This run uses the IHP SG13G2 PDK with a modified .lib file. The gates' delay, capacitance and power values were changed, so the results differ from those of the original IHP SG13G2. The other PDK files (.lef, .gds, wire RC) are unchanged.

**config.mk**
```make
export PLATFORM = ihp-sg13g2
export DESIGN_NAME = bpu_tournament
export DESIGN_NICKNAME = d
export VERILOG_FILES = /design/src/rtl/bpu_tournament.sv
export SDC_FILE = /design/constraint.sdc
export NUM_CORES = 2
export LEC_CHECK = 0
export BUFFER_PORTS_ARGS = -buffer_cell sg13g2_buf_2
export CORE_MARGIN = 22
export CORE_UTILIZATION = 55
export CTS_CLUSTER_SIZE = 7
export DETAILED_ROUTE_END_ITERATION = 16
export LIB_FILES = /design/modified/sg13g2_stdcell_typ_1p20V_25C.lib
export PLACE_DENSITY = 0.79
export SLEW_MARGIN = 20
export SYNTH_ARGS = -nofsm -noshare
export SYNTH_HDL_FRONTEND = slang
export SYNTH_SLANG_ARGS = --single-unit
```
**constraint.sdc**
```tcl
create_clock -name clk -period 2.6 [get_ports clk]
set_clock_uncertainty 0.2 [all_clocks]
set_input_delay 0.13 -clock clk [delete_from_list [all_inputs] [get_ports clk]]
set_output_delay 0.13 -clock clk [all_outputs]
set_load 0.01 [all_outputs]
```
**src/rtl/bpu_tournament.sv**
```systemverilog
// bpu_tournament: tournament branch predictor (local PHT + gshare global PHT
// + chooser) with a direct-mapped BTB for the 5-stage MIPS pipeline.
// Fetch side performs a registered lookup; commit side trains all tables.
// Optional build macro BPU_STATS_EN adds saturating statistics counters.
module bpu_tournament #(
  parameter int PHT_IDX_W = 6,
  parameter int GHR_W     = 6,
  parameter int BTB_IDX_W = 4,
  parameter int CNT_W     = 2
) (
  input  logic              clk,
  input  logic              rst,
  input  logic              lookup_en,
  input  logic [31:0]       pcF,
  output logic              pred_taken,
  output logic              pred_hit,
  output logic [31:0]       pred_target,
  output logic [GHR_W-1:0]  pred_ghr,
  input  logic              upd_en,
  input  logic [31:0]       upd_pc,
  input  logic              upd_taken,
  input  logic [31:0]       upd_target,
  input  logic [GHR_W-1:0]  upd_ghr,
  input  logic              upd_mispredict
`ifdef BPU_STATS_EN
  ,
  output logic [31:0]       stat_lookups,
  output logic [31:0]       stat_branches,
  output logic [31:0]       stat_mispred
`endif
);

  localparam int PHT_ENTRIES = 1 << PHT_IDX_W;
  localparam int BTB_ENTRIES = 1 << BTB_IDX_W;
  localparam int TAG_W       = 30 - BTB_IDX_W;
  localparam logic [CNT_W-1:0] CNT_WEAK_NT = CNT_W'((1 << (CNT_W - 1)) - 1);
  localparam logic [CNT_W-1:0] CNT_MAX     = '1;

  // Saturating counter helpers shared by all three tables.
  function automatic logic [CNT_W-1:0] satInc(input logic [CNT_W-1:0] c);
    return (c == CNT_MAX) ? c : c + CNT_W'(1);
  endfunction

  function automatic logic [CNT_W-1:0] satDec(input logic [CNT_W-1:0] c);
    return (c == '0) ? c : c - CNT_W'(1);
  endfunction

  logic [CNT_W-1:0]  localPht_q  [PHT_ENTRIES];
  logic [CNT_W-1:0]  globalPht_q [PHT_ENTRIES];
  logic [CNT_W-1:0]  chooser_q   [PHT_ENTRIES];
  logic [GHR_W-1:0]  ghr_q;
  logic [BTB_ENTRIES-1:0] btbValid_q;
  logic [TAG_W-1:0]  btbTag_q    [BTB_ENTRIES];
  logic [31:0]       btbTarget_q [BTB_ENTRIES];

  logic              predTaken_q;
  logic              predHit_q;
  logic [31:0]       predTarget_q;
  logic [GHR_W-1:0]  predGhr_q;

  // Fetch-side indexing reads the tables before any same-cycle training.
  logic [PHT_IDX_W-1:0] lookupLi;
  logic [PHT_IDX_W-1:0] lookupGi;
  logic [BTB_IDX_W-1:0] lookupBtbIdx;
  logic                 lookupHit;
  logic                 lookupChosen;
  logic                 predTaken_d;
  logic [31:0]          predTarget_d;

  assign lookupLi     = pcF[PHT_IDX_W+1:2];
  assign lookupGi     = lookupLi ^ PHT_IDX_W'(ghr_q);
  assign lookupBtbIdx = pcF[BTB_IDX_W+1:2];
  assign lookupHit    = btbValid_q[lookupBtbIdx] &&
                        (btbTag_q[lookupBtbIdx] == pcF[31:BTB_IDX_W+2]);
  assign lookupChosen = chooser_q[lookupLi][CNT_W-1] ?
                        globalPht_q[lookupGi][CNT_W-1] :
                        localPht_q[lookupLi][CNT_W-1];
  assign predTaken_d  = lookupChosen && lookupHit;
  assign predTarget_d = lookupHit ? btbTarget_q[lookupBtbIdx] : 32'h0;

  // Commit-side indices and next counter values for the resolved branch.
  logic [PHT_IDX_W-1:0] updLi;
  logic [PHT_IDX_W-1:0] updGi;
  logic [BTB_IDX_W-1:0] updBtbIdx;
  logic [CNT_W-1:0]     localNew_d;
  logic [CNT_W-1:0]     globalNew_d;
  logic [CNT_W-1:0]     chooserNew_d;
  logic [GHR_W-1:0]     ghr_d;
  logic                 localCorrect;
  logic                 globalCorrect;

  assign updLi     = upd_pc[PHT_IDX_W+1:2];
  assign updGi     = updLi ^ PHT_IDX_W'(upd_ghr);
  assign updBtbIdx = upd_pc[BTB_IDX_W+1:2];
  assign ghr_d     = GHR_W'({ghr_q, upd_taken});

  // Train both PHTs toward the outcome; the chooser moves toward whichever
  // component alone was right, judged on the pre-update counter MSBs.
  always_comb begin
    localNew_d    = localPht_q[updLi];
    globalNew_d   = globalPht_q[updGi];
    chooserNew_d  = chooser_q[updLi];
    localCorrect  = (localPht_q[updLi][CNT_W-1] == upd_taken);
    globalCorrect = (globalPht_q[updGi][CNT_W-1] == upd_taken);
    if (upd_taken) begin
      localNew_d  = satInc(localPht_q[updLi]);
      globalNew_d = satInc(globalPht_q[updGi]);
    end else begin
      localNew_d  = satDec(localPht_q[updLi]);
      globalNew_d = satDec(globalPht_q[updGi]);
    end
    if (globalCorrect && !localCorrect) begin
      chooserNew_d = satInc(chooser_q[updLi]);
    end else if (localCorrect && !globalCorrect) begin
      chooserNew_d = satDec(chooser_q[updLi]);
    end
  end

  // Prediction registers capture a new lookup only when fetch advances.
  always_ff @(posedge clk or negedge rst) begin
    if (!rst) begin
      predTaken_q  <= 1'b0;
      predHit_q    <= 1'b0;
      predTarget_q <= 32'h0;
      predGhr_q    <= '0;
    end else if (lookup_en) begin
      predTaken_q  <= predTaken_d;
      predHit_q    <= lookupHit;
      predTarget_q <= predTarget_d;
      predGhr_q    <= ghr_q;
    end
  end

  // Direction tables and committed history, trained at branch resolution.
  always_ff @(posedge clk or negedge rst) begin
    if (!rst) begin
      for (int i = 0; i < PHT_ENTRIES; i++) begin
        localPht_q[i]  <= CNT_WEAK_NT;
        globalPht_q[i] <= CNT_WEAK_NT;
        chooser_q[i]   <= CNT_WEAK_NT;
      end
      ghr_q <= '0;
    end else if (upd_en) begin
      localPht_q[updLi]  <= localNew_d;
      globalPht_q[updGi] <= globalNew_d;
      chooser_q[updLi]   <= chooserNew_d;
      ghr_q              <= ghr_d;
    end
  end

  // BTB valid bits; only taken branches allocate or overwrite an entry.
  always_ff @(posedge clk or negedge rst) begin
    if (!rst) begin
      btbValid_q <= '0;
    end else if (upd_en && upd_taken) begin
      btbValid_q[updBtbIdx] <= 1'b1;
    end
  end

  // BTB payload needs no reset because the valid bit qualifies every read.
  always_ff @(posedge clk) begin
    if (upd_en && upd_taken) begin
      btbTag_q[updBtbIdx]    <= upd_pc[31:BTB_IDX_W+2];
      btbTarget_q[updBtbIdx] <= upd_target;
    end
  end

  assign pred_taken  = predTaken_q;
  assign pred_hit    = predHit_q;
  assign pred_target = predTarget_q;
  assign pred_ghr    = predGhr_q;

  // Byte-offset PC bits never select an instruction and are ignored.
  logic unusedPcBits;
  assign unusedPcBits = ^{pcF[1:0], upd_pc[1:0]};

`ifdef BPU_STATS_EN
  logic [31:0] statLookups_q;
  logic [31:0] statBranches_q;
  logic [31:0] statMispred_q;

  // Event counters stick at all-ones rather than wrapping.
  always_ff @(posedge clk or negedge rst) begin
    if (!rst) begin
      statLookups_q  <= 32'h0;
      statBranches_q <= 32'h0;
      statMispred_q  <= 32'h0;
    end else begin
      if (lookup_en && (statLookups_q != 32'hFFFFFFFF)) begin
        statLookups_q <= statLookups_q + 32'd1;
      end
      if (upd_en && (statBranches_q != 32'hFFFFFFFF)) begin
        statBranches_q <= statBranches_q + 32'd1;
      end
      if (upd_en && upd_mispredict && (statMispred_q != 32'hFFFFFFFF)) begin
        statMispred_q <= statMispred_q + 32'd1;
      end
    end
  end

  assign stat_lookups  = statLookups_q;
  assign stat_branches = statBranches_q;
  assign stat_mispred  = statMispred_q;
`else
  logic unusedMispredict;
  assign unusedMispredict = upd_mispredict;
`endif

endmodule
```
**ihp-sg13g2_excerpts/config.mk**
```make
# Some lines of ihp-sg13g2/config.mk
# The design's config.mk overrides what is set with ?=.
export DONT_USE_CELLS += \
sg13g2_lgcp_1 \
sg13g2_sighold \
sg13g2_slgcp_1 \
sg13g2_dfrbp_2
export MIN_ROUTING_LAYER    ?= Metal2
export MAX_ROUTING_LAYER    ?= Metal5
```
**ihp-sg13g2_excerpts/tech.lef**
```lef
# Some lines of ihp-sg13g2/lef/sg13g2_tech.lef
LAYER Metal2
  TYPE ROUTING ;
  DIRECTION VERTICAL ;
  PITCH 0.48 ;
  WIDTH 0.20 ;
END Metal2
LAYER Metal3
  TYPE ROUTING ;
  DIRECTION HORIZONTAL ;
  PITCH 0.42 ;
  WIDTH 0.20 ;
END Metal3
LAYER Metal4
  TYPE ROUTING ;
  DIRECTION VERTICAL ;
  PITCH 0.48 ;
  WIDTH 0.20 ;
END Metal4
LAYER Metal5
  TYPE ROUTING ;
  DIRECTION HORIZONTAL ;
  PITCH 0.42 ;
  WIDTH 0.20 ;
END Metal5
# Some lines of ihp-sg13g2/lef/sg13g2_stdcell.lef
SITE CoreSite
  CLASS CORE ;
  SIZE 0.48 BY 3.78 ;
END CoreSite
```
**ihp-sg13g2_excerpts/setRC.tcl**
```tcl
# Some lines of ihp-sg13g2/setRC.tcl
# Resistance in kohm and capacitance in pF, per um of wire. Final timing uses extracted values instead.
set_layer_rc -layer Metal2 -resistance 2.53519E-03 -capacitance 1.69121E-04
set_layer_rc -layer Metal3 -resistance 1.54329E-03 -capacitance 1.82832E-04
set_layer_rc -layer Metal4 -resistance 6.31424E-04 -capacitance 1.66454E-04
set_layer_rc -layer Metal5 -resistance 6.84051E-04 -capacitance 8.57431E-05
set_wire_rc -signal -resistance 2.07259E-03 -capacitance 1.73072E-04
set_wire_rc -clock -resistance 2.48603E-03 -capacitance 1.44812E-04
```
**ihp-sg13g2_excerpts/modified/cells.lib**
```liberty
/* Modified .lib (not the original IHP SG13G2 values) */
/* An excerpt, not the whole library; the values are the modified ones that the flow read. Cells:
   for some kinds of gate, the type with the most instances after synthesis. Some cells of the worst
   setup path after layout are included. Some of that path's arcs have their delay table, with only
   the index points near the path's slews and loads. The other tables are samples, cut to their
   first index points. Other cells, attributes and tables are omitted. */
/* /design/modified/sg13g2_stdcell_typ_1p20V_25C.lib (modified) */
library (sg13g2_stdcell_typ_1p20V_25C) {
  delay_model : table_lookup;
  capacitive_load_unit (1,pf);
  leakage_power_unit : "1pW";
  time_unit : "1ns";
  voltage_unit : "1V";
  nom_voltage : 1.2;
  power_lut_template (POWER_7x7ds1) {
    variable_1 : input_transition_time;
    variable_2 : total_output_net_capacitance;
  }
  lu_table_template (TIMING_DELAY_7x7ds1) {
    variable_1 : input_net_transition;
    variable_2 : total_output_net_capacitance;
  }
  power_lut_template (passive_POWER_7x1ds1) {
    variable_1 : input_transition_time;
  }
  cell (sg13g2_a21oi_1) {
    area : 9.072;
    cell_leakage_power : 82.4234;
    pin (Y) {
      direction : "output";
      function : "!((A1*A2)+B1)";
      max_capacitance : 0.3;
      timing () {
        related_pin : "A2";
        timing_sense : negative_unate;
        timing_type : combinational;
        cell_fall (TIMING_DELAY_7x7ds1) {
          index_1 ("0.0966, 0.174");
          index_2 ("0.001, 0.0234, 0.039");
          values ( \
            "0.0623717, 0.151001, 0.206507", \
            "0.0786521, 0.178814, 0.236553" \
          );
        }
      }
    }
    pin (A1) {
      direction : "input";
      capacitance : 0.0029235;
    }
    pin (A2) {
      direction : "input";
      capacitance : 0.00295801;
    }
    pin (B1) {
      direction : "input";
      capacitance : 0.00279194;
    }
  }
  cell (sg13g2_and2_1) {
    area : 9.072;
    cell_leakage_power : 85.3182;
    pin (X) {
      direction : "output";
      function : "(A*B)";
      max_capacitance : 0.3;
      timing () {
        related_pin : "A";
        timing_sense : positive_unate;
        timing_type : combinational;
        cell_rise (TIMING_DELAY_7x7ds1) {
          index_1 ("0.0186, 0.0966, 0.174");
          index_2 ("0.001, 0.0234, 0.039");
          values ( \
            "0.0643086, 0.13103, 0.173421", \
            "0.0955326, 0.163198, 0.205516", \
            "0.116023, 0.184489, 0.227027" \
          );
        }
      }
    }
    pin (A) {
      direction : "input";
      capacitance : 0.00264426;
    }
    pin (B) {
      direction : "input";
      capacitance : 0.00263756;
    }
  }
  cell (sg13g2_buf_1) {
    area : 7.2576;
    cell_leakage_power : 101.492;
    pin (X) {
      direction : "output";
      function : "A";
      max_capacitance : 0.3;
      timing () {
        related_pin : "A";
        timing_sense : positive_unate;
        timing_type : combinational;
        cell_fall (TIMING_DELAY_7x7ds1) {
          index_1 ("0.0186, 0.0966, 0.174, 0.3294");
          index_2 ("0.0234, 0.039");
          values ( \
            "0.117601, 0.155624", \
            "0.154928, 0.193023", \
            "0.178176, 0.216389", \
            "0.212102, 0.250212" \
          );
        }
      }
      internal_power () {
        related_pin : "A";
        rise_power (POWER_7x7ds1) {
          index_1 ("0.0186, 0.0966");
          index_2 ("0.001, 0.0234");
          values ( \
            "0.00474297, 0.00508327", \
            "0.00451773, 0.00479666" \
          );
        }
      }
    }
    pin (A) {
      direction : "input";
      capacitance : 0.00167491;
    }
  }
  cell (sg13g2_dfrbpq_1) {
    area : 48.9888;
    cell_leakage_power : 301.204;
    pin (Q) {
      direction : "output";
      function : "IQ";
      max_capacitance : 0.3;
      timing () {
        related_pin : "CLK";
        timing_sense : non_unate;
        timing_type : rising_edge;
        cell_rise (TIMING_DELAY_7x7ds1) {
          index_1 ("0.0186, 0.0966, 0.174");
          index_2 ("0.001, 0.0234");
          values ( \
            "0.132865, 0.188323", \
            "0.164801, 0.220747", \
            "0.186619, 0.242462" \
          );
        }
      }
    }
    pin (CLK) {
      direction : "input";
      capacitance : 0.00254811;
      internal_power () {
        rise_power (passive_POWER_7x1ds1) {
          index_1 ("0.0186, 0.0966, 0.174");
          values ( \
            "0.0100526, 0.00970106, 0.00972508" \
          );
        }
      }
    }
    pin (D) {
      direction : "input";
      capacitance : 0.00130605;
    }
    pin (RESET_B) {
      direction : "input";
      capacitance : 0.00467973;
    }
    ff (IQ,IQN) {
      clear : "RESET_B'";
      clocked_on : "CLK";
      next_state : "D";
    }
  }
  cell (sg13g2_dlygate4sd3_1) {
    area : 16.3296;
    pin (X) {
      direction : "output";
      function : "A";
      max_capacitance : 0.3;
      timing () {
        related_pin : "A";
        timing_sense : positive_unate;
        timing_type : combinational;
        cell_rise (TIMING_DELAY_7x7ds1) {
          index_1 ("0.0186, 0.0966");
          index_2 ("0.001, 0.0234");
          values ( \
            "0.376106, 0.461021", \
            "0.420379, 0.505336" \
          );
        }
      }
    }
    pin (A) {
      direction : "input";
      capacitance : 0.00111129;
    }
  }
  cell (sg13g2_inv_1) {
    area : 5.4432;
    cell_leakage_power : 28.9815;
    pin (Y) {
      direction : "output";
      function : "!(A)";
      max_capacitance : 0.3;
      timing () {
        related_pin : "A";
        timing_sense : negative_unate;
        timing_type : combinational;
        cell_fall (TIMING_DELAY_7x7ds1) {
          index_1 ("0.0966, 0.174, 0.3294");
          index_2 ("0.0234, 0.039");
          values ( \
            "0.144955, 0.191243", \
            "0.186831, 0.241292", \
            "0.249493, 0.319748" \
          );
        }
      }
    }
    pin (A) {
      direction : "input";
      capacitance : 0.00249468;
    }
  }
  cell (sg13g2_mux2_1) {
    area : 18.144;
    cell_leakage_power : 174.901;
    pin (X) {
      direction : "output";
      function : "(!S*A0)+(S*A1)";
      max_capacitance : 0.3;
      internal_power () {
        related_pin : "S";
        rise_power (POWER_7x7ds1) {
          index_1 ("0.0186, 0.0966, 0.174");
          index_2 ("0.001, 0.0234, 0.039");
          values ( \
            "0.00644451, 0.00671473, 0.00673426", \
            "0.00637966, 0.00663618, 0.00667764", \
            "0.0063575, 0.00656376, 0.00660749" \
          );
        }
      }
    }
    pin (A0) {
      direction : "input";
      capacitance : 0.00211322;
    }
    pin (A1) {
      direction : "input";
      capacitance : 0.0021923;
    }
    pin (S) {
      direction : "input";
      capacitance : 0.00383824;
    }
  }
  cell (sg13g2_mux4_1) {
    area : 38.1024;
    pin (X) {
      direction : "output";
      function : "(A0*(!S0*!S1))+(A1*(S0*!S1))+(A2*(!S0*S1))+(A3*(S0*S1))";
      max_capacitance : 0.3;
      timing () {
        related_pin : "A0";
        timing_sense : positive_unate;
        timing_type : combinational;
        cell_rise (TIMING_DELAY_7x7ds1) {
          index_1 ("0.0966, 0.174, 0.3294");
          index_2 ("0.001, 0.0234");
          values ( \
            "0.214762, 0.315331", \
            "0.249484, 0.351248", \
            "0.304663, 0.409611" \
          );
        }
      }
    }
    pin (A0) {
      direction : "input";
      capacitance : 0.00211462;
    }
    pin (A1) {
      direction : "input";
      capacitance : 0.0020974;
    }
    pin (A2) {
      direction : "input";
      capacitance : 0.0021136;
    }
    pin (A3) {
      direction : "input";
      capacitance : 0.00216054;
    }
    pin (S0) {
      direction : "input";
      capacitance : 0.00626907;
    }
    pin (S1) {
      direction : "input";
      capacitance : 0.00381372;
    }
  }
  cell (sg13g2_nand2_1) {
    area : 7.2576;
    cell_leakage_power : 40.6228;
    pin (Y) {
      direction : "output";
      function : "!(A*B)";
      max_capacitance : 0.3;
      timing () {
        related_pin : "A";
        timing_sense : negative_unate;
        timing_type : combinational;
        cell_rise (TIMING_DELAY_7x7ds1) {
          index_1 ("0.0186, 0.0966, 0.174");
          index_2 ("0.001, 0.0234, 0.039");
          values ( \
            "0.0247626, 0.0946777, 0.141805", \
            "0.0476391, 0.141169, 0.189977", \
            "0.0590554, 0.178006, 0.232643" \
          );
        }
      }
    }
    pin (A) {
      direction : "input";
      capacitance : 0.0026262;
    }
    pin (B) {
      direction : "input";
      capacitance : 0.00271009;
    }
  }
  cell (sg13g2_nor2_1) {
    area : 7.2576;
    cell_leakage_power : 41.4618;
    pin (Y) {
      direction : "output";
      function : "!(A+B)";
      max_capacitance : 0.3;
      timing () {
        related_pin : "B";
        timing_sense : negative_unate;
        timing_type : combinational;
        cell_rise (TIMING_DELAY_7x7ds1) {
          index_1 ("0.0186, 0.0966, 0.174");
          index_2 ("0.001, 0.0234");
          values ( \
            "0.0460768, 0.218249", \
            "0.0758138, 0.264144", \
            "0.0918765, 0.307384" \
          );
        }
      }
    }
    pin (A) {
      direction : "input";
      capacitance : 0.00243254;
    }
    pin (B) {
      direction : "input";
      capacitance : 0.00233525;
    }
  }
  cell (sg13g2_o21ai_1) {
    area : 9.072;
    cell_leakage_power : 72.1848;
    pin (Y) {
      direction : "output";
      function : "!((A1+A2)*B1)";
      max_capacitance : 0.3;
      timing () {
        related_pin : "A2";
        timing_sense : negative_unate;
        timing_type : combinational;
        cell_fall (TIMING_DELAY_7x7ds1) {
          index_1 ("0.0186, 0.0966, 0.174, 0.3294");
          index_2 ("0.001, 0.0234");
          values ( \
            "0.0381427, 0.129663", \
            "0.0606886, 0.163679", \
            "0.0730132, 0.191722", \
            "0.0875927, 0.236883" \
          );
        }
      }
    }
    pin (A1) {
      direction : "input";
      capacitance : 0.00380985;
    }
    pin (A2) {
      direction : "input";
      capacitance : 0.00377488;
    }
    pin (B1) {
      direction : "input";
      capacitance : 0.00362688;
    }
  }
  cell (sg13g2_or2_1) {
    area : 9.072;
    cell_leakage_power : 58.5964;
    pin (X) {
      direction : "output";
      function : "(A+B)";
      max_capacitance : 0.3;
      timing () {
        related_pin : "A";
        timing_sense : positive_unate;
        timing_type : combinational;
        cell_rise (TIMING_DELAY_7x7ds1) {
          index_1 ("0.0186, 0.0966, 0.174");
          index_2 ("0.001, 0.0234");
          values ( \
            "0.0755314, 0.163937", \
            "0.125331, 0.214438", \
            "0.157446, 0.247718" \
          );
        }
      }
    }
    pin (A) {
      direction : "input";
      capacitance : 0.00251812;
    }
    pin (B) {
      direction : "input";
      capacitance : 0.00234306;
    }
  }
  cell (sg13g2_tiehi) {
    area : 7.2576;
    cell_leakage_power : 36.5816;
    pin (L_HI) {
      direction : "output";
      function : "1";
    }
  }
  cell (sg13g2_xor2_1) {
    area : 14.5152;
    cell_leakage_power : 81.3195;
    pin (X) {
      direction : "output";
      function : "(A^B)";
      max_capacitance : 0.3;
      timing () {
        related_pin : "A";
        timing_sense : non_unate;
        timing_type : combinational;
        cell_rise (TIMING_DELAY_7x7ds1) {
          index_1 ("0.0186, 0.0966, 0.174");
          index_2 ("0.001, 0.0234");
          values ( \
            "0.0416956, 0.135374", \
            "0.0620111, 0.158875", \
            "0.0744435, 0.178657" \
          );
        }
      }
    }
    pin (A) {
      direction : "input";
      capacitance : 0.00459622;
    }
    pin (B) {
      direction : "input";
      capacitance : 0.00410849;
    }
  }
}
```
Results with the modified .lib:
## Yosys cells after proc, flatten, opt, wreduce, memory -nomap -nowiden

Memories as Yosys holds them, arrays and structs flattened.
Cells that the tools add are included.

| cells by class | value |
|---|---|
| equal/unequal tests | 6 |
| muxes and demuxes | 43 |
| add/sub/neg operators | 6 |
| bitwise logic cells | 7 |
| reductions and logical operators | 13 |
| order comparisons | 9 |

Operators with widths:

| operator | number |
|---|---|
| $bwmux W128 | 3 |
| $bmux W2 S6 | 6 |
| $mux W2 | 24 |
| $mux W32 | 1 |
| $ge A7 B7 Y1 const B | 4 |
| $not A6 Y7 | 4 |
| $eq A26 B26 Y1 | 1 |
| $demux W2 S6 | 2 |
| $or A16 B16 Y16 | 1 |
| $lt A7 B1 Y1 const B | 2 |
| $xor A6 B6 Y6 | 2 |
| $lt A4 B5 Y1 const B | 2 |
| $logic_and A1 B1 Y1 | 8 |
| $add A2 B1 Y2 const B | 3 |
| $eq A2 B2 Y1 const B | 3 |
| $logic_not A2 Y1 | 3 |
| $sub A2 B1 Y2 const B | 3 |
| $mux W1 | 5 |
| $bmux W1 S4 | 1 |
| $demux W1 S4 | 1 |
| $ge A4 B1 Y1 const B | 1 |
| $eq A1 B1 Y1 | 2 |
| $logic_not A1 Y1 | 2 |

| word-level totals | value |
|---|---|
| logic and storage cells | 284 |
| memories | 2 |
| register bits | 446 |
| memory bits (writable) | 928 |
| bits of input ports | 108 |

Memories:

| memory | depth | width | read ports | clocked after memory_dff | wr ports | RTL line | RTL |
|---|---|---|---|---|---|---|---|
| btbTarget_q | 16 | 32 | 1 | 0 | 1 | 54 | `logic [31:0] btbTarget_q [BTB_ENTRIES];` |
| btbTag_q | 16 | 26 | 1 | 0 | 1 | 53 | `logic [TAG_W-1:0] btbTag_q [BTB_ENTRIES];` |

## Depth between registers and ports, before layout

| logic depth | value |
|---|---|
| word-level depth | 11 |
| gate-level depth with buffers | 17 |
| gate-level depth less buffers | 9 |

## Worst setup path after synthesis

No wires, ideal clock.

| path | value |
|---|---|
| kind | in2reg |
| start | input port upd_pc[2] |
| end | register globalPht_q[52] in the netlist's numbering |
| library setup time | 0.110 ns |
| slack | 0.441 ns |
| cell stages on the path | 16 |
| arrival time | 1.849 ns |
| path buffers | 7 |
| cells stage by stage | buf_8 -> buf_16 -> xor2_1 -> buf_4 -> mux2_1 -> a21o_1 -> a221oi_1 -> a221oi_1 -> or4_1 -> buf_2 -> nor3_1 -> o21ai_1 -> buf_1 -> buf_8 -> buf_8 -> o21ai_1 |

| between the ends | value |
|---|---|
| word-level cells in the longest chain between the ends | 9 |

Ends and longest elaborated chain:

| what | RTL line | RTL |
|---|---|---|
| from (decl) | 20 | `input logic [31:0] upd_pc,` |
| $xor A6 B6 Y6 * | 93 | `assign updGi = updLi ^ PHT_IDX_W'(upd_ghr);` |
| $not A6 Y7 (implied by the code) * | 107, 110, 145 |  |
| $bmux W2 S6 | 107, 110 |  |
| $mux W2 (implied by the code) (2 in a row) | 107, 110 |  |
| $sub A2 B1 Y2 (tied with other cells) | 45 | `return (c == '0) ? c : c - CNT_W'(1);` |
| $mux W2, on equally long branches | 45, 41 |  |
| $mux W2 | 105 | `if (upd_taken) begin` |
| $bwmux W128 * | 145 | `globalPht_q[updGi] <= globalNew_d;` |
| to (signal, indexed assignment) | 145 |  |
| to (decl) | 49 | `logic [CNT_W-1:0] globalPht_q [PHT_ENTRIES];` |

Mark *: on every way between the ends. The rest lies on a longest branch, timed or not. The select of a mux whose other input is x is not followed.
A chain may end at the register's enable or synchronous reset.

## Final worst setup path

| path | value |
|---|---|
| start | input port upd_pc[5] |
| end | register localPht_q[107] in the netlist's numbering |

| between the ends | value |
|---|---|
| word-level cells in the longest chain between the ends | 8 |

Ends and longest elaborated chain:

| what | RTL line | RTL |
|---|---|---|
| $not A6 Y7 (implied by the code) * | 106, 109, 144 |  |
| $bmux W2 S6 | 106, 109 |  |
| $mux W2 (implied by the code) (2 in a row) | 106, 109 |  |
| $sub A2 B1 Y2 (tied with other cells) | 45 |  |
| $mux W2, on equally long branches | 45, 41 |  |
| $mux W2 | 105 |  |
| $bwmux W128 * | 144 | `localPht_q[updLi] <= localNew_d;` |
| to (signal, indexed assignment) | 144 |  |
| to (decl) | 48 | `logic [CNT_W-1:0] localPht_q [PHT_ENTRIES];` |

Marks and branches as above.

## Use of the excerpt's cells after synthesis

Instances and area:

| cell | number | total area (um^2) |
|---|---|---|
| dfrbpq_1 | 1374 | 67310.6 |
| mux2_1 | 1037 | 18815.3 |
| mux4_1 | 431 | 16422.1 |
| buf_1 | 309 | 2242.6 |
| nand2_1 | 280 | 2032.1 |
| nor2_1 | 256 | 1857.9 |
| o21ai_1 | 202 | 1832.5 |
| a21oi_1 | 169 | 1533.2 |
| or2_1 | 26 | 235.9 |
| xor2_1 | 22 | 319.3 |
| inv_1 | 18 | 98.0 |
| and2_1 | 7 | 63.5 |
| tiehi | 1 | 7.3 |
| types not in the excerpt (21) | 479 | 6115.2 |
| total | 4611 | 118885.6 |

## Slew, load and delay along the final worst setup path

With extracted wires. A load is pins plus wire; the timer also models wire resistance, so a delay can differ from the table's value at that load.

| start of the path | value |
|---|---|
| kind | in2reg |
| input arrival | 0.1300 ns |

Arc by arc:

| cell | arc | edges | wire delay to the input (ns) | input slew (ns) | output load (pF) | cell delay (ns) | output arrival (ns) |
|---|---|---|---|---|---|---|---|
| dlygate4sd3_1 | A->X | rise->rise | 0.0000 | 0.0001 | 0.0027 | 0.3721 | 0.5021 |
| buf_2 | A->X | rise->rise | 0.0000 | 0.0366 | 0.0899 | 0.2072 | 0.7094 |
| buf_1 | A->X | rise->rise | 0.0108 | 0.2070 | 0.0254 | 0.1994 | 0.9196 |
| inv_1 | A->Y | rise->fall | 0.0001 | 0.1205 | 0.0322 | 0.1850 | 1.1047 |
| buf_1 | A->X | fall->fall | 0.0010 | 0.1454 | 0.0298 | 0.1844 | 1.2902 |
| mux4_1 | S0->X | fall->rise | 0.0013 | 0.1078 | 0.0138 | 0.3313 | 1.6228 |
| mux4_1 | A0->X | rise->rise | 0.0003 | 0.1000 | 0.0176 | 0.2905 | 1.9136 |
| a21oi_1 | A2->Y | rise->fall | 0.0002 | 0.1155 | 0.0045 | 0.0806 | 1.9944 |
| nor2_1 | B->Y | fall->rise | 0.0000 | 0.0477 | 0.0136 | 0.1572 | 2.1516 |
| buf_2 | A->X | rise->rise | 0.0002 | 0.1675 | 0.0639 | 0.2301 | 2.3820 |
| buf_1 | A->X | rise->rise | 0.0019 | 0.1492 | 0.0330 | 0.2076 | 2.5915 |
| o21ai_1 | A2->Y | rise->fall | 0.0006 | 0.1532 | 0.0061 | 0.0956 | 2.6877 |

| at the end point | value |
|---|---|
| arrival time | 2.6878 ns |
| data required time | 2.7221 ns |
| slack | 0.0344 ns |

Results with the modified .lib:
==> flow_summary.yaml <==
cts:
  cts_made_buffers: 246
  clk_latency_ps: 440
  clock_sinks: 1374
  clk_pin_slew_worst_paths_ps: 30
  clk_path_buf_depth: 4
  cts_tree: "done"
  cts-root-buf: "buf_16"
  cts_max_level: 5
timing:
  slew_violations: 0
  max_freq_ghz: 0.3898
  drv_fanout: 1
  relSlewSlack: 0.8013
  report.final.setup_viol: 0
  period_needed_ps: 2566
  min_period_over_period: 0.9868
  hold_viol: 0
  tightest_slew_ps: 498.2
  worst_slack_ps: 34.37
routing:
  firstDrtPassIters: 5
  first_iter_violations: 2351
  routed_wl_um: 234000
  wl_metal3_um: 105200
  drc: 0
  ant_nets: 0
  vias_per_cell: 6.548
  drt-metal2-wl_um: 121300
  vias: 41764
  wl_per_cell_um: 36.69
  dr_wl_metal4_um: 7174
yosys:
  ys_types: 34
  syn_area_um2: 118900
  ys_seq_area_frac: 0.5662
  synth_area_per_cell_um2: 25.78
  synthesis.instances: 4611
  yosys_warnings: 1
  synth_ff_type: "dfrbpq_1"
  ys_seq_elements: 1374
worst_setup_path:
  worst-path-max-fanout: 8
  crit_path_end_kind: "flip-flop"
  critPathRequiredTime_ps: 2720
  crit_arrival_ps: 2690
  start_kind: "input pin"
  critPathKind: "in2reg"
  reg2reg_depth: 11
global_routing:
  grt_pass1_wl_um: 347400
  grt_pass1_vias: 44214
  overflow: 0
  antenna_found_initial: 2
  grt_usage: 0.1139
  grt_max_degree: 17
layout:
  drive_gt1_frac: 0.1036
  antenna_cells: 0
  multi_input_area_um2: 45800
  final_common_cell: "dfrbpq_1"
  fin_area_um2: 141100
  fillers: 8990
  final_nets: 6482
  area_delta_synth_final_pct: 18.68
  seq_area_um2: 67310
  layout.cells.non_filler: 6378
  postLayoutCoreUtil: 0.6585
  layout_common_cells: "1374 x dfrbpq_1, 1037 x mux2_1, 928 x tiehi"
pwr:
  power_density_nw_per_um2: 396.4
  total_power_mw: 55.93
  leakagePower_nw: 3767
  worst_ir_drop_vdd_uv: 6591
floorplan:
  row_count: 122
  die-area_um2: 259000
  io_pins: 148
  tapCellCount: 0
  core_area_um2: 214300
  die_h_um: 508.9
  initial_core_util: 0.5548
  die-width_um: 508.9
run_status:
  violations: "fanout limit"
  status: "finished, violations left"
placement:
  place_hpwl_um: 174300
  place_congestion: 0.5145
  io_buffer_count: 142
  placedInstanceArea_um2: 128300
  dpl.cell_count: 6054
  pre_cts_slack_ps: -852.1
run:
  drv_cap: 0
hold_path:
  worstHoldPathCells: 2
  hp-class: "reg2reg"
[critical path: stages]
cell and delay [ps]:
dlygate4sd3_1 370, buf_2 210, buf_1 200, inv_1 180
buf_1 180, mux4_1 330, mux4_1 290, a21oi_1 80
nor2_1 160, buf_2 230, buf_1 210, o21ai_1 100
[routing by layer]
metal | vias to the layer above | global-route usage | share of wire
Metal3 | 974 | 0.1866 | 0.45
Metal5 | - | 0.0003776 | 0.0013
Metal2 | 19905 | 0.2738 | 0.52
Metal4 | 15 | 0.003228 | 0.031
Metal1 | 20870 | - | -
[final cells by class]
type / instances / area share
Sequential cell: 1374 / 0.4771
Inverter: 18 / 0.0006944
Multi-Input combinational cell: 2668 / 0.3246
Timing Repair Buffer: 1138 / 0.06888
Clock buffer: 252 / 0.08102
Tie cell: 928 / 0.04773
[cell usage after synthesis, drive strengths merged (7+ instances only)]
library cell	number	area (um^2)
mux4	431	16420
nor2	256	1858
nand4	8	87.09
a21oi	169	1533
nand2b	24	217.7
xnor2	21	304.8
inv	18	97.98
a221oi	17	246.8
dfrbpq	1374	67310
mux2	1037	18820
o21ai	202	1833
nor3	21	190.5
and2	7	63.50
nand3	23	208.7
buf	550	5708
nor4	7	108.9
nor2b	41	375.6
nand2	283	2065
a22oi	30	325.5
or2	26	235.9
xor2	22	319.3
a21o	38	482.6
[repair_timing]
| action | CTS | global route |
|---|---|---|
| hold buffers | 71 | 0 |
| setup endpoints to repair | 33 | 181 |
| resized for setup | 6 | 24 |
| pin swaps | 2 | 6 |
| hold endpoints to repair | 812 | 0 |
| setup buffers | 0 | 2 |
[registers in the layout (all words and copies together) (netlist names)]
register and cells:
pred_taken 1, btbTarget_q 512, btbValid_q 16, pred_ghr 6, ghr_q 6, btbTag_q 416, globalPht_q 128, chooser_q 128
pred_hit 1, pred_target 32, localPht_q 128
[kinds of logic after synthesis]
kind of cell / after synthesis / share of synthesized area
mux: 1468 / 0.2964
simple gates: 701 / 0.04609
xor+xnor: 43 / 0.005250
other cells: 1 / 0.00006105
buf+inv: 568 / 0.04884
compound gates: 456 / 0.03718
flops: 1374 / 0.5662
[worst paths after layout]
check,startpoint,endpoint,slack [ps]
worst max-delay path,upd_pc[5],localPht_q[107],30
worst min-delay path,globalPht_q[40],globalPht_q[40],50
worst max register to register,btbTag_q[11][2],pred_target[30],120
worst min register to register,globalPht_q[40],globalPht_q[40],50
max in group asynchronous,rst,chooser_q[13],930
min in group asynchronous,rst,globalPht_q[63],380
[power by group]
| part | internal, mW | switching (mW) |
|---|---|---|
| clock network | 11.7 | 5.89 |
| registers | 31.1 | 1.53 |
| logic | 3.02 | 2.70 |
| total | 45.8 | 10.1 |
[through the flow]
stage,hold slack (ps),setup TNS [ps]
floorplan,12.46,0
global placement,39.82,-68890
detailed placement,45.24,-85310
CTS,3.603,0
global route,13.01,-13.39
finish,49.67,0
Power figures use the tool's default switching activity.
